--- config.mk ---
export PLATFORM = asap7
export DESIGN_NAME = decode_issue
export DESIGN_NICKNAME = d
export VERILOG_FILES = /design/src/rtl/decode_issue_pkg.sv /design/src/rtl/decode_issue_regfile.sv /design/src/rtl/decode_issue.sv
export SDC_FILE = /design/constraint.sdc
export NUM_CORES = 1
export LEC_CHECK = 0
export BUFFER_PORTS_ARGS = -buffer_cell BUFx4_ASAP7_75t_R
export CAP_MARGIN = 20
export CORE_ASPECT_RATIO = 1.5
export CORE_MARGIN = 1
export CORE_UTILIZATION = 39
export CORNER = BC
export CTS_CLUSTER_DIAMETER = 15
export DETAILED_ROUTE_END_ITERATION = 8
export PLACE_DENSITY = 0.65
export SLEW_MARGIN = 20
export SYNTH_ARGS = -nofsm -noshare
export SYNTH_HDL_FRONTEND = slang
export SYNTH_SLANG_ARGS = --single-unit
--- constraint.sdc ---
# times in ps, capacitances in fF
create_clock -name clk -period 225 [get_ports clk]
set_input_delay 33.75 -clock clk [delete_from_list [all_inputs] [get_ports clk]]
set_output_delay 33.75 -clock clk [all_outputs]
set_load 5 [all_outputs]
--- src/rtl/decode_issue_pkg.sv ---
// Shared CPU definitions: opcode map, decode state encodings and opcode class helpers.
// Both the decode/issue stage and the execute stage use these.
package decode_issue_pkg;

  localparam logic [3:0] OP_NOP   = 4'h0;
  localparam logic [3:0] OP_ADD   = 4'h1;
  localparam logic [3:0] OP_SUB   = 4'h2;
  localparam logic [3:0] OP_AND   = 4'h3;
  localparam logic [3:0] OP_OR    = 4'h4;
  localparam logic [3:0] OP_XOR   = 4'h5;
  localparam logic [3:0] OP_CMP   = 4'h6;
  localparam logic [3:0] OP_IN    = 4'h7;
  localparam logic [3:0] OP_MOV   = 4'h8;
  localparam logic [3:0] OP_BR    = 4'h9;
  localparam logic [3:0] OP_BRZ   = 4'hA;
  localparam logic [3:0] OP_BRN   = 4'hB;
  localparam logic [3:0] OP_RSV_C = 4'hC;
  localparam logic [3:0] OP_RSV_D = 4'hD;
  localparam logic [3:0] OP_OUT   = 4'hE;
  localparam logic [3:0] OP_LDI   = 4'hF;

  localparam logic [1:0] ST_DEC       = 2'd0;
  localparam logic [1:0] ST_IMM       = 2'd1;
  localparam logic [1:0] ST_FLAG_WAIT = 2'd2;

  typedef struct packed {
    logic [3:0] op;
    logic [1:0] ra;
    logic [1:0] rb;
  } instr_t;

  // Ops whose flags are still in flight in EXE during the cycle after they issue.
  function automatic logic sets_flags(input logic [3:0] op);
    return (op >= OP_ADD) && (op <= OP_XOR);
  endfunction

  function automatic logic issues_with_wb(input logic [3:0] op);
    return sets_flags(op) || (op == OP_IN) || (op == OP_MOV);
  endfunction

  function automatic logic issues_without_wb(input logic [3:0] op);
    return (op == OP_CMP) || (op == OP_OUT);
  endfunction

endpackage

--- src/rtl/decode_issue_regfile.sv ---
// Four 8-bit registers, two combinational read ports and one write port.
// With FWD_EN set, a read of the register being written this cycle returns the new data.
module regfile4x8 #(
  parameter bit FWD_EN = 1'b1
) (
  input  logic       clk,
  input  logic       rst_n,
  input  logic       wr_en,
  input  logic [1:0] wr_addr,
  input  logic [7:0] wr_data,
  input  logic [1:0] rd_addr_a,
  output logic [7:0] rd_data_a,
  input  logic [1:0] rd_addr_b,
  output logic [7:0] rd_data_b
);

  logic [3:0][7:0] regs_q;
  logic [3:0][7:0] regs_d;

  always_comb begin
    regs_d = regs_q;
    if (wr_en) begin
      regs_d[wr_addr] = wr_data;
    end
  end

  always_ff @(posedge clk or negedge rst_n) begin
    if (!rst_n) begin
      regs_q <= '0;
    end else begin
      regs_q <= regs_d;
    end
  end

  always_comb begin
    rd_data_a = regs_q[rd_addr_a];
    rd_data_b = regs_q[rd_addr_b];
    if (FWD_EN && wr_en && (wr_addr == rd_addr_a)) begin
      rd_data_a = wr_data;
    end
    if (FWD_EN && wr_en && (wr_addr == rd_addr_b)) begin
      rd_data_b = wr_data;
    end
  end

endmodule

--- src/rtl/decode_issue.sv ---
// Decode/issue stage: consumes instruction bytes, reads operands, issues ALU ops
// and resolves branches, stalling one cycle when a branch needs flags still in EXE.
module decode_issue
  import decode_issue_pkg::*;
#(
  parameter bit FWD_EN = 1'b1
) (
  input  logic       clk,
  input  logic       rst_n,
  input  logic [7:0] instr_in,
  input  logic       instr_valid,
  output logic       instr_ready,
  input  logic       wb_en,
  input  logic [1:0] wb_addr,
  input  logic [7:0] wb_data,
  input  logic [1:0] zn_in,
  output logic [3:0] op_out,
  output logic [7:0] s1_out,
  output logic [7:0] s2_out,
  output logic [7:0] imm_out,
  output logic [1:0] dst_out,
  output logic       wr_en_out,
  output logic       issue_valid,
  output logic       br_taken,
  output logic [7:0] br_target
);

  instr_t     instr;
  logic       accept;
  logic       flag_hazard;
  logic       cond_met;
  logic [1:0] rd_addr_b;
  logic [7:0] rd_data_a;
  logic [7:0] rd_data_b;

  logic [1:0] state_q, state_d;
  logic [1:0] ldi_dst_q, ldi_dst_d;
  logic       br_is_z_q, br_is_z_d;
  logic [1:0] br_rb_q, br_rb_d;
  logic       ready_q, ready_d;
  logic [3:0] op_q, op_d;
  logic [7:0] s1_q, s1_d;
  logic [7:0] s2_q, s2_d;
  logic [7:0] imm_q, imm_d;
  logic [1:0] dst_q, dst_d;
  logic       wr_en_q, wr_en_d;
  logic       issue_q, issue_d;
  logic       br_taken_q, br_taken_d;
  logic [7:0] br_target_q, br_target_d;

  assign instr  = instr_t'(instr_in);
  assign accept = instr_valid && ready_q;

  // A parked conditional branch reads its target through port B using the saved rb.
  assign rd_addr_b = (state_q == ST_FLAG_WAIT) ? br_rb_q : instr.rb;

  regfile4x8 #(
    .FWD_EN(FWD_EN)
  ) u_regfile (
    .clk      (clk),
    .rst_n    (rst_n),
    .wr_en    (wb_en),
    .wr_addr  (wb_addr),
    .wr_data  (wb_data),
    .rd_addr_a(instr.ra),
    .rd_data_a(rd_data_a),
    .rd_addr_b(rd_addr_b),
    .rd_data_b(rd_data_b)
  );

  always_comb begin
    flag_hazard = issue_q && sets_flags(op_q);
    cond_met    = (state_q == ST_FLAG_WAIT) ? (br_is_z_q ? zn_in[1] : zn_in[0])
                                            : ((instr.op == OP_BRZ) ? zn_in[1] : zn_in[0]);

    state_d     = state_q;
    ldi_dst_d   = ldi_dst_q;
    br_is_z_d   = br_is_z_q;
    br_rb_d     = br_rb_q;
    ready_d     = 1'b1;
    op_d        = op_q;
    s1_d        = s1_q;
    s2_d        = s2_q;
    imm_d       = imm_q;
    dst_d       = dst_q;
    wr_en_d     = wr_en_q;
    issue_d     = 1'b0;
    br_taken_d  = 1'b0;
    br_target_d = br_target_q;

    case (state_q)
      ST_DEC: begin
        if (accept) begin
          if (instr.op == OP_LDI) begin
            ldi_dst_d = instr.ra;
            state_d   = ST_IMM;
          end else if (issues_with_wb(instr.op) || issues_without_wb(instr.op)) begin
            issue_d = 1'b1;
            op_d    = instr.op;
            s1_d    = rd_data_a;
            s2_d    = rd_data_b;
            dst_d   = instr.ra;
            wr_en_d = issues_with_wb(instr.op);
          end else if (instr.op == OP_BR) begin
            br_taken_d  = 1'b1;
            br_target_d = rd_data_b;
            ready_d     = 1'b0;
          end else if ((instr.op == OP_BRZ) || (instr.op == OP_BRN)) begin
            if (flag_hazard) begin
              state_d   = ST_FLAG_WAIT;
              br_is_z_d = (instr.op == OP_BRZ);
              br_rb_d   = instr.rb;
              ready_d   = 1'b0;
            end else if (cond_met) begin
              br_taken_d  = 1'b1;
              br_target_d = rd_data_b;
              ready_d     = 1'b0;
            end
          end
        end
      end
      ST_IMM: begin
        if (accept) begin
          issue_d = 1'b1;
          op_d    = OP_LDI;
          imm_d   = instr_in;
          dst_d   = ldi_dst_q;
          wr_en_d = 1'b1;
          state_d = ST_DEC;
        end
      end
      ST_FLAG_WAIT: begin
        state_d = ST_DEC;
        if (cond_met) begin
          br_taken_d  = 1'b1;
          br_target_d = rd_data_b;
          ready_d     = 1'b0;
        end
      end
      default: begin
        state_d = ST_DEC;
      end
    endcase
  end

  always_ff @(posedge clk or negedge rst_n) begin
    if (!rst_n) begin
      state_q     <= ST_DEC;
      ldi_dst_q   <= '0;
      br_is_z_q   <= 1'b0;
      br_rb_q     <= '0;
      ready_q     <= 1'b0;
      op_q        <= '0;
      s1_q        <= '0;
      s2_q        <= '0;
      imm_q       <= '0;
      dst_q       <= '0;
      wr_en_q     <= 1'b0;
      issue_q     <= 1'b0;
      br_taken_q  <= 1'b0;
      br_target_q <= '0;
    end else begin
      state_q     <= state_d;
      ldi_dst_q   <= ldi_dst_d;
      br_is_z_q   <= br_is_z_d;
      br_rb_q     <= br_rb_d;
      ready_q     <= ready_d;
      op_q        <= op_d;
      s1_q        <= s1_d;
      s2_q        <= s2_d;
      imm_q       <= imm_d;
      dst_q       <= dst_d;
      wr_en_q     <= wr_en_d;
      issue_q     <= issue_d;
      br_taken_q  <= br_taken_d;
      br_target_q <= br_target_d;
    end
  end

  assign instr_ready = ready_q;
  assign op_out      = op_q;
  assign s1_out      = s1_q;
  assign s2_out      = s2_q;
  assign imm_out     = imm_q;
  assign dst_out     = dst_q;
  assign wr_en_out   = wr_en_q;
  assign issue_valid = issue_q;
  assign br_taken    = br_taken_q;
  assign br_target   = br_target_q;

endmodule

==> flow_summary.ini, run 1 <==
[run_status]
status = finished, final reports clean

[cells_and_area]
drive_gt1_frac = 0.307
fin_cells = 779
nets = 678
syn_to_final_growth_pct = 20.1
antennaDiodeCount = 0

[power_and_ir_drop]
leakage_nw = 42.4
peakVddDrop_mv = 8.43
netSwitchingPower_mw = 0.672
clkPwrFrac = 0.204
p_sw_frac = 0.360
power_frac_seq = 0.391
p_int_mw = 1.19
p_comb_frac = 0.405
powerDensity_nw_per_um2 = 21800

[clocking]
numCtsBuffers = 9
cts.sinks = 81
cts_tree = done
cts-htree-levels = 3
cts-root-buf = BUFx4
clkTransAtPathRegs_ps = 19
clk_latency_ps = 49
clockBufferDepth = 2

[worst_setup_path]
start_kind = register
cp_max_fo = 11
crit_arrival_ps = 254
end_kind = register
crit_type = register to register
critPathRequiredTime_ps = 259

[global_route]
gr-total-overflow = 0
grt_max_degree = 57
grt_pass1_vias = 4736
gr-usage-all-layers = 0.0756
grt_pass1_wl_mm = 2.34

[placed_design]
placed_cells = 760
hpwl_mm = 1.17
gp_congestion = 0.556
portBuffers = 65

[timing]
report.final.slew_viol_count = 0
worstMarginPinSlew_ps = 121
rsz0062_at_grt = false
finalSetupViolCount = 0
tns_ps = 0
fmax_mhz = 4540
hold_violations = 0
period_share = 0.979
fin_worst_skew_ps = 4.21
fin_crit_ps = 220
slew_headroom = 0.623

[floorplanning]
start_util = 0.401
ios = 66
dieArea_um2 = 242
fp.coreArea_um2 = 178
die_width_um = 13.0
fp-row-count = 60
die_y_um = 18.5

[detailed_routing]
first_iter_violations = 116
vias = 4932
detail-route-antenna-nets = 0
m3WireLength_um = 790
drt-vias-per-instance = 6.33
drcViolationCount = 0
wirelength_mm = 1.47
drt-pass1-iter-count = 4
drt-m2-wl_um = 518
wl_m4_um = 116
wl_per_cell_um = 1.89

[logic_synthesis]
yosysSeqAreaShare = 0.431
synthesis.area_um2 = 71.2
yosys_warnings = 1
avgSynthCellArea_um2 = 0.139
synth_cell_type_count = 33
synth-seq-cells = 81
netlist_instances = 513

[worst_hold_path]
hp-class = input pin to register

[job]
max_cap_viol_count = 0
layout by cell type, fill, tap and decap left out, types with 2 or more instances in the layout:
cell	n
OAI21x1	10
TIEHIx1	81
NAND2x1	27
AO31x2	8
AO21x1	59
BUFx4	74
BUFx6f	3
AO211x2	16
AND2x2	23
XOR2x2	2
BUFx3	14
AOI21x1	11
NOR2x1	35
OA21x2	15
OR3x1	26
OA211x2	28
AND3x1	26
BUFx8	3
AND4x1	12
OR4x1	4
INVx4	2
DFFASRHQNx1	81
AND4x2	4
INVx1	83
cell usage after synthesis:
| cell type | instances | share of area |
|---|---|---|
| BUFx6f | 3 | 0.0061 |
| TIEHIx1 | 1 | 0.00061 |
| BUFx3 | 8 | 0.0098 |
| NAND2x2 | 1 | 0.0020 |
| NOR2x1 | 35 | 0.043 |
| OR3x4 | 1 | 0.0018 |
| AO221x1 | 1 | 0.0020 |
| OR3x1 | 26 | 0.032 |
| OA211x2 | 28 | 0.046 |
| NAND2x1 | 27 | 0.033 |
| AO211x2 | 16 | 0.052 |
| OA21x2 | 15 | 0.021 |
| INVx1 | 83 | 0.051 |
| OR3x2 | 1 | 0.0014 |
| AO31x2 | 8 | 0.026 |
| NAND3x2 | 1 | 0.0041 |
| AND4x2 | 4 | 0.0066 |
| OA31x2 | 1 | 0.0031 |
| NOR2x2 | 1 | 0.0020 |
| BUFx12f | 1 | 0.0037 |
| NOR3x1 | 1 | 0.0023 |
| AND2x2 | 23 | 0.028 |
| AO21x1 | 59 | 0.072 |
| XOR2x2 | 2 | 0.0045 |
| AOI21x1 | 11 | 0.018 |
| DFFASRHQNx1 | 81 | 0.43 |
| AND4x1 | 12 | 0.017 |
| OR4x1 | 4 | 0.0057 |
| BUFx4f | 1 | 0.0016 |
| INVx5 | 1 | 0.0014 |
| OAI21x1 | 10 | 0.016 |
| BUFx2 | 20 | 0.020 |
| AND3x1 | 26 | 0.032 |
metal layers:
layer | vias up | part of all wire | GRT usage
M1 | 1924 | - | -
M2 | 2702 | 0.35 | 0.160
M3 | 259 | 0.54 | 0.166
M4 | 47 | 0.079 | 0.0175
M5 | 0 | 0.033 | 0.0232
M6 | 0 | 0 | 0
M7 | - | 0 | 0
area by class of cell:
class | count | area (um2)
tie | 81 | 3.54
multi-input combinational | 314 | 33.8
clock buffer | 13 | 1.68
inverter | 84 | 3.73
timing repair buffer | 83 | 8.37
fill | 915 | 92.1
sequential | 81 | 30.7
clock inverter | 3 | 0.248
tap | 120 | 3.50
state kept, by name, indices dropped and copies added (netlist names):
signal and flops:
u_regfile.regs_q 32, br_target 8, imm_out 8, s1_out 8, s2_out 8, op_out 4
br_rb_q 2, dst_out 2, ldi_dst_q 2, state_q 2, br_is_z_q 1, br_taken 1
instr_ready 1, issue_valid 1, wr_en_out 1
what timing repair did:
action	4_1_cts	5_1_grt
endpoints found under the hold margin	0	1
setup buffers	2	0
gates resized for setup	0	0
hold buffers	0	1
endpoints found under the setup margin	13	0
power groups by stage:
stage	Clock, mW	Sequential, mW	Combinational (mW)
after global placement	0	0.742	0.750
after CTS	0.385	0.730	0.761
after global routing	0.400	0.736	0.789
after detailed placement	0	0.743	0.757
after floorplan	0	0.725	0.549
final	0.380	0.729	0.756
worst paths after layout:
check / slack (ps) / to / cells past startpoint / startpoint
max in group asynchronous: 150 / u_regfile.regs_q[28]$_DFFE_PN0P_ / 3 / rst_n
min reg2reg: 46 / br_target[0]$_DFFE_PN0P_ / 2 / br_target[0]$_DFFE_PN0P_
min: 7 / u_regfile.regs_q[11]$_DFFE_PN0P_ / 2 / wb_data[3]
min in group asynchronous: 11 / br_rb_q[1]$_DFFE_PN0P_ / 2 / rst_n
max reg2reg: 5 / br_target[7]$_DFFE_PN0P_ / 7 / state_q[0]$_DFFE_PN0P_
max: 5 / br_target[7]$_DFFE_PN0P_ / 7 / state_q[0]$_DFFE_PN0P_
stage by stage:
| stage | total power, mW | hold WS, ps | worst slack [ps] | area (um2) | utilization |
|---|---|---|---|---|---|
| 4_1_cts | 1.88 | 0.301 | 5.24 | 85.5 | 0.481 |
| 5_1_grt | 1.93 | 4.07 | 0.364 | 85.5 | 0.482 |
| 3_3_place_gp | 1.49 | 46.4 | 6.84 | 83.3 | 0.469 |
| 3_5_place_dp | 1.50 | 46.1 | 1.90 | 83.3 | 0.469 |
| 6_report | 1.86 | 6.67 | 4.75 | 85.5 | 0.482 |
| 2_1_floorplan | 1.27 | 16.8 | 20.2 | 74.7 | - |
cell families (layout without fill, tap and decap cells):
| group | count (synthesis) | in the layout | share of synthesized area |
|---|---|---|---|
| compound gates | 149 | 149 | 0.258 |
| xor+xnor | 2 | 2 | 0.00450 |
| buf+inv | 117 | 183 | 0.0942 |
| flops | 81 | 81 | 0.431 |
| other cells | 1 | 81 | 0.000614 |
| simple gates | 163 | 163 | 0.212 |
critical path, cell delays in order (launching register included):
cell         delay (ps)
DFFASRHQNx1          61
INVx5                14
OA211x2              26
OR4x1                38
BUFx3                23
AND4x1               15
AO31x2               17
OAI21x1               9
Note: power is estimated with default switching activity, not from simulation.
==> run 2: changes to the inputs <==
--- a/config.mk
+++ b/config.mk
@@ -9,11 +9,11 @@
 export CAP_MARGIN = 20
 export CORE_ASPECT_RATIO = 1.5
 export CORE_MARGIN = 1
-export CORE_UTILIZATION = 39
+export CORE_UTILIZATION = 40
 export CORNER = BC
 export CTS_CLUSTER_DIAMETER = 15
 export DETAILED_ROUTE_END_ITERATION = 8
-export PLACE_DENSITY = 0.65
+export PLACE_DENSITY = 0.66
 export SLEW_MARGIN = 20
 export SYNTH_ARGS = -nofsm -noshare
 export SYNTH_HDL_FRONTEND = slang
==> constraint.sdc (replaced) <==
# times in ps, capacitances in fF
create_clock -name clk -period 210 [get_ports clk]
set_input_delay 31.5 -clock clk [delete_from_list [all_inputs] [get_ports clk]]
set_output_delay 31.5 -clock clk [all_outputs]
set_load 5 [all_outputs]
==> run 2 against run 1 <==
Compared with the run above:
- the run now ends with setup timing unresolved
- via count up 2.3%
- sequential share of layout area down 0.36 points
- die area is 2.2% lower
- global-route usage is 0.32 points higher
- first-iteration DRC count is 10% higher
- combinational power increased by 8.5%
- maximum frequency grew 4.6%
- sequential power grew 7.4%
==> flow_summary.ini, run 2 (same netlist as run 1, synthesis figures left out) <==
[run_status]
status = complete, but fails checks
violations = setup timing

[floorplanning]
fp-row-count = 60
die_y_um = 18.3
ios = 66
start_util = 0.405
fp.coreArea_um2 = 176
die_width_um = 12.9
dieArea_um2 = 236

[worst_setup_path]
r2r_end = br_target[1]$_DFFE_PN0P_
slowest_stage = DFFASRHQNx1
crit_type = register to register
crit_family = simple AND/OR/NAND/NOR gates
crit_chain = AND3x1, OR4x1, AND4x1, OA211x2, BUFx3, OR3x1, OAI21x1
r2r_start = op_out[2]$_DFFE_PN0P_
crit_arrival_ps = 244
start_kind = register
slowest_delay_ps = 51
rr_worst_depth = 7
rrSetupSlack_ps = -0.7
worst-path-stages = 7
end_kind = register
critPathRequiredTime_ps = 244
cp_max_fo = 8
crit_buf_inv = 1

[job]
max_cap_viol_count = 0

[detailed_routing]
drcViolationCount = 0
vias = 5047
drt-pass1-iter-count = 3
first_iter_violations = 128
wl_per_cell_um = 1.90
wirelength_mm = 1.51
detail-route-antenna-nets = 0
drt-vias-per-instance = 6.37

[placed_design]
postPlaceCellArea_um2 = 84.1
portBuffers = 65
gp_congestion = 0.546
hpwl_mm = 1.20

[power_and_ir_drop]
netSwitchingPower_mw = 0.751
peakVddDrop_mv = 8.62
p_comb_frac = 0.420
clkPwrFrac = 0.179
p_total_mw = 1.95
leakage_nw = 43.2
p_sw_frac = 0.384
powerDensity_nw_per_um2 = 22600
p_int_mw = 1.20
power_frac_seq = 0.401

[global_route]
grt_pass1_vias = 4867
grt_max_degree = 34
gr-usage-all-layers = 0.0788
m3_usage = 0.176
m2_usage = 0.161
grt_pass1_wl_mm = 2.42
gr-total-overflow = 0
m4_usage = 0.0141
top_usage_layer = M3

[clocking]
clk_latency_ps = 49
clkTransAtPathRegs_ps = 22
cts.sinks = 81
numCtsBuffers = 9
cts-htree-levels = 3
cts_resized = 0
cts-root-buf = BUFx4
cts_tree = done
clockBufferDepth = 2

[cells_and_area]
fillers = 944
nets = 691
layout_commonest_cell = INVx1
final_cell_mix = 83 x INVx1, 81 x DFFASRHQNx1, 81 x TIEHIx1
drive_gt1_frac = 0.320
top_register = u_regfile.regs_q
syn_to_final_growth_pct = 21.3
antennaDiodeCount = 0
final_area_um2 = 86.4
largest_register_ffs = 32

[timing]
period_share = 1.00
tns_ps = -1.81
rsz0062_at_grt = true
timing.final.ws_setup_ps = -0.660
finalSetupViolCount = 6
report.final.slew_viol_count = 0
fin_crit_ps = 211
slew_headroom = 0.801
hold_violations = 0
fin_worst_skew_ps = 4.35
fmax_mhz = 4750
worstMarginPinSlew_ps = 63.8

[worst_hold_path]
min_from = wb_data[6]
holdPathEnd = u_regfile.regs_q[6]$_DFFE_PN0P_
hp-class = input pin to register
min_path_cells = 2
[run 2: power by group through the flow]
stage / Sequential [mW] / Combinational (mW) / Clock, mW
6_report: 0.783 / 0.820 / 0.350
5_1_grt: 0.791 / 0.854 / 0.371
4_1_cts: 0.784 / 0.821 / 0.356
3_5_place_dp: 0.799 / 0.815 / 0
3_3_place_gp: 0.798 / 0.808 / 0
2_1_floorplan: 0.777 / 0.588 / 0
[run 2: what timing repair did]
action,CTS,global route
hold buffers,3,2
endpoints found under the setup margin,16,16
setup buffers,2,1
pin swaps,1,7
hold endpoints to repair,23,3
[run 2: metrics by stage]
step                setup slack [ps]  utilization  instances  hold slack (ps)
floorplan                       5.17            -        593             14.6
global placement                3.75        0.478        768             40.2
detailed placement           -0.0925        0.478        768             40.4
CTS                             2.07        0.490        789            0.138
global route                   -3.71        0.491        792            0.267
finish                        -0.660        0.491        792             3.63
[run 2: how the worst max path moves through the flow]
stage | start | to | slack [ps]
6_report | op_out[2]$_DFFE_PN0P_ | br_target[1]$_DFFE_PN0P_ | -0.7
3_5_place_dp | state_q[0]$_DFFE_PN0P_ | br_target[1]$_DFFE_PN0P_ | -0.09
4_1_cts | op_out[1]$_DFFE_PN0P_ | br_target[4]$_DFFE_PN0P_ | 2
3_3_place_gp | state_q[0]$_DFFE_PN0P_ | br_target[0]$_DFFE_PN0P_ | 4
5_1_grt | state_q[1]$_DFFE_PN0P_ | br_target[1]$_DFFE_PN0P_ | -4
2_1_floorplan | state_q[1]$_DFFE_PN0P_ | br_target[5]$_DFFE_PN0P_ | 5
[run 2: final cells by class]
class / instances / area (um2) / area share
timing repair buffer: 96 / 9.62 / 0.111
inverter: 84 / 3.73 / 0.0432
clock inverter: 7 / 0.627 / 0.00726
multi-input combinational: 314 / 33.8 / 0.391
clock buffer: 9 / 0.919 / 0.0106
tap: 120 / 3.50 / 0.0405
tie: 81 / 3.54 / 0.0410
sequential: 81 / 30.7 / 0.355
[run 2: routing by layer]
layer	wire length, um	vias to the layer above
M7	0	-
M4	82	51
M6	0	0
M1	-	1950
M5	63	0
M3	832	210
M2	527	2836
[run 2: worst register-to-register path, delay by kind of cell, from the launching register on]
family	cells	stage delay [ps]
and+or+nand+nor	4	91
AOI/OAI and AO/OA	2	33
DFF	1	51
buffers and inverters	1	21
==> run 3: changes to the inputs <==
--- a/config.mk
+++ b/config.mk
@@ -9,11 +9,11 @@
 export CAP_MARGIN = 20
 export CORE_ASPECT_RATIO = 1.5
 export CORE_MARGIN = 1
-export CORE_UTILIZATION = 40
+export CORE_UTILIZATION = 25
 export CORNER = BC
 export CTS_CLUSTER_DIAMETER = 15
 export DETAILED_ROUTE_END_ITERATION = 8
-export PLACE_DENSITY = 0.66
+export PLACE_DENSITY = 0.49
 export SLEW_MARGIN = 20
 export SYNTH_ARGS = -nofsm -noshare
 export SYNTH_HDL_FRONTEND = slang
==> run 3 against run 2 <==
Compared with the run above:
- the flow now finishes without violations
- die area up 51%
- maximum frequency up 1.1%
- count of clock-buffer cells in the layout up 5
- clock power up 19%
- sequential share of layout area down 0.79 points
- global-route usage down 2.1 points
- final cell count up 4.4%
- critical path depth down 1
- sequential power about the same
- flip-flop and latch count unchanged
- first-iteration DRC count unchanged
- critical endpoint is now br_rb_q[1]$_DFFE_PN0P_
- largest power group unchanged
- highest routed layer unchanged
==> flow_summary.ini, run 3 (same netlist as run 1, synthesis figures left out) <==
[run_status]
status = finished, final reports clean

[worst_setup_path]
end_kind = register
crit_type = register to register
rrSetupSlack_ps = 2
rr_worst_depth = 6
cp-startpoint = state_q[1]$_DFFE_PN0P_
crit_arrival_ps = 243
r2r_end = br_rb_q[1]$_DFFE_PN0P_
start_kind = register
cp_max_fo = 7
critPathRequiredTime_ps = 245
r2r_start = state_q[1]$_DFFE_PN0P_

[clocking]
cts-htree-levels = 3
clk_latency_ps = 49
cts_tree = done
cts-root-buf = BUFx4
clockBufferDepth = 2
numCtsBuffers = 9
clkTransAtPathRegs_ps = 18
cts.sinks = 81

[global_route]
grt_pass1_vias = 4838
gr-usage-all-layers = 0.0577
gr-total-overflow = 0
grt_max_degree = 39
grt_pass1_wl_mm = 2.55

[detailed_routing]
drt-pass1-iter-count = 3
wirelength_mm = 1.65
detail-route-antenna-nets = 0
wl_per_cell_um = 2.00
drt-vias-per-instance = 6.17
vias = 5101
first_iter_violations = 128
drcViolationCount = 0

[job]
max_cap_viol_count = 0

[timing]
period_share = 0.992
hold_violations = 0
worstMarginPinSlew_ps = 83.6
fin_worst_skew_ps = 2.78
tns_ps = 0
rsz0062_at_grt = true
fin_crit_ps = 208
report.final.slew_viol_count = 0
fmax_mhz = 4800
slew_headroom = 0.739
finalSetupViolCount = 0

[cells_and_area]
final_cell_mix = 82 x INVx1, 81 x DFFASRHQNx1, 81 x TIEHIx1
layout_commonest_cell = INVx1
top_register = u_regfile.regs_q
drive_gt1_frac = 0.326
nets = 695
fin_util = 0.314
syn_to_final_growth_pct = 24.1
largest_register_ffs = 32
antennaDiodeCount = 0
fillers = 1312

[power_and_ir_drop]
powerDensity_nw_per_um2 = 22900
leakage_nw = 44.4
peakVddDrop_mv = 4.02

[placed_design]
gp_congestion = 0.576
hpwl_mm = 1.31
portBuffers = 65

[worst_hold_path]
hp-class = input pin to register
min_path_cells = 2
holdPathEnd = u_regfile.regs_q[14]$_DFFE_PN0P_
min_from = wb_data[6]

[floorplanning]
fp.coreArea_um2 = 281
start_util = 0.253
dieArea_um2 = 358
fp-row-count = 76
ios = 66
die_width_um = 15.8
die_y_um = 22.7
==> run 3: cell types whose count changed in the layout (fill, tap and decap cells not counted), sizes merged <==
| cell | delta |
|---|---|
| BUF | +8 |
| INV | -6 |
| NOR2 | +1 |
==> run 3: worst max-delay path, cell delays in order (launching register included) <==
cell and delay (ps):
DFFASRHQNx1 60, BUFx3 24, OA21x2 15, OR4x1 27, OR4x2 40, NAND2x1 11
OA21x2 17
==> run 3: what timing repair did <==
action                                 4_1_cts  5_1_grt
setup buffers                                2        4
endpoints found under the hold margin       10        2
setup endpoints to repair                   19       20
pin swaps                                    1        2
gates cloned                                 1        1
resized for setup                            3        3
hold buffers                                 2        2
==> run 3: metrics by stage <==
stage,instance area (um2),total power [mW],worst slack [ps],hold WS [ps],cells
5_1_grt,88.4,2.09,-2.42,0.203,827
2_1_floorplan,74.7,1.37,5.17,14.6,593
3_3_place_gp,85.2,1.61,1.56,41.3,800
6_report,88.4,2.02,1.66,3.81,827
3_5_place_dp,85.2,1.62,-1.21,41.0,800
4_1_cts,87.7,2.03,0.360,0.553,820
==> run 3: per-layer routing <==
| layer | track usage | share of wire | routed length [um] | vias up |
|---|---|---|---|---|
| M6 | 0 | 0 | 0 | 0 |
| M5 | 0.0252 | 0.044 | 73 | 0 |
| M1 | - | - | - | 1958 |
| M4 | 0.0150 | 0.061 | 100 | 52 |
| M7 | 0 | 0 | 0 | - |
| M2 | 0.112 | 0.35 | 583 | 2845 |
| M3 | 0.128 | 0.54 | 892 | 246 |
==> run 3: worst max-delay path by stage <==
stage                               endpoint  slack [ps]  cells past startpoint
floorplan           br_target[5]$_DFFE_PN0P_           5                      7
detailed placement     s2_out[0]$_DFFE_PN0P_          -1                      7
global placement    br_target[7]$_DFFE_PN0P_           2                      7
CTS                    s2_out[0]$_DFFE_PN0P_         0.4                      8
global route          br_rb_q[1]$_DFFE_PN0P_          -2                      6
finish                br_rb_q[1]$_DFFE_PN0P_           2                      6
==> run 3: where the power goes <==
group	switching, mW	internal (mW)	total (mW)
registers	0.101	0.682	0.783
logic	0.425	0.399	0.824
clock network	0.199	0.217	0.416
total	0.725	1.30	2.02
==> run 3: final cells by class <==
type	instances	area, um2	area share
Timing Repair Buffer	99	10.1	0.115
Clock inverter	1	0.0729	0.000825
Sequential cell	81	30.7	0.347
Inverter	84	3.75	0.0424
Multi-Input combinational cell	315	33.9	0.384
Tie cell	81	3.54	0.0401
Tap cell	152	4.43	0.0502
Clock buffer	14	1.81	0.0205
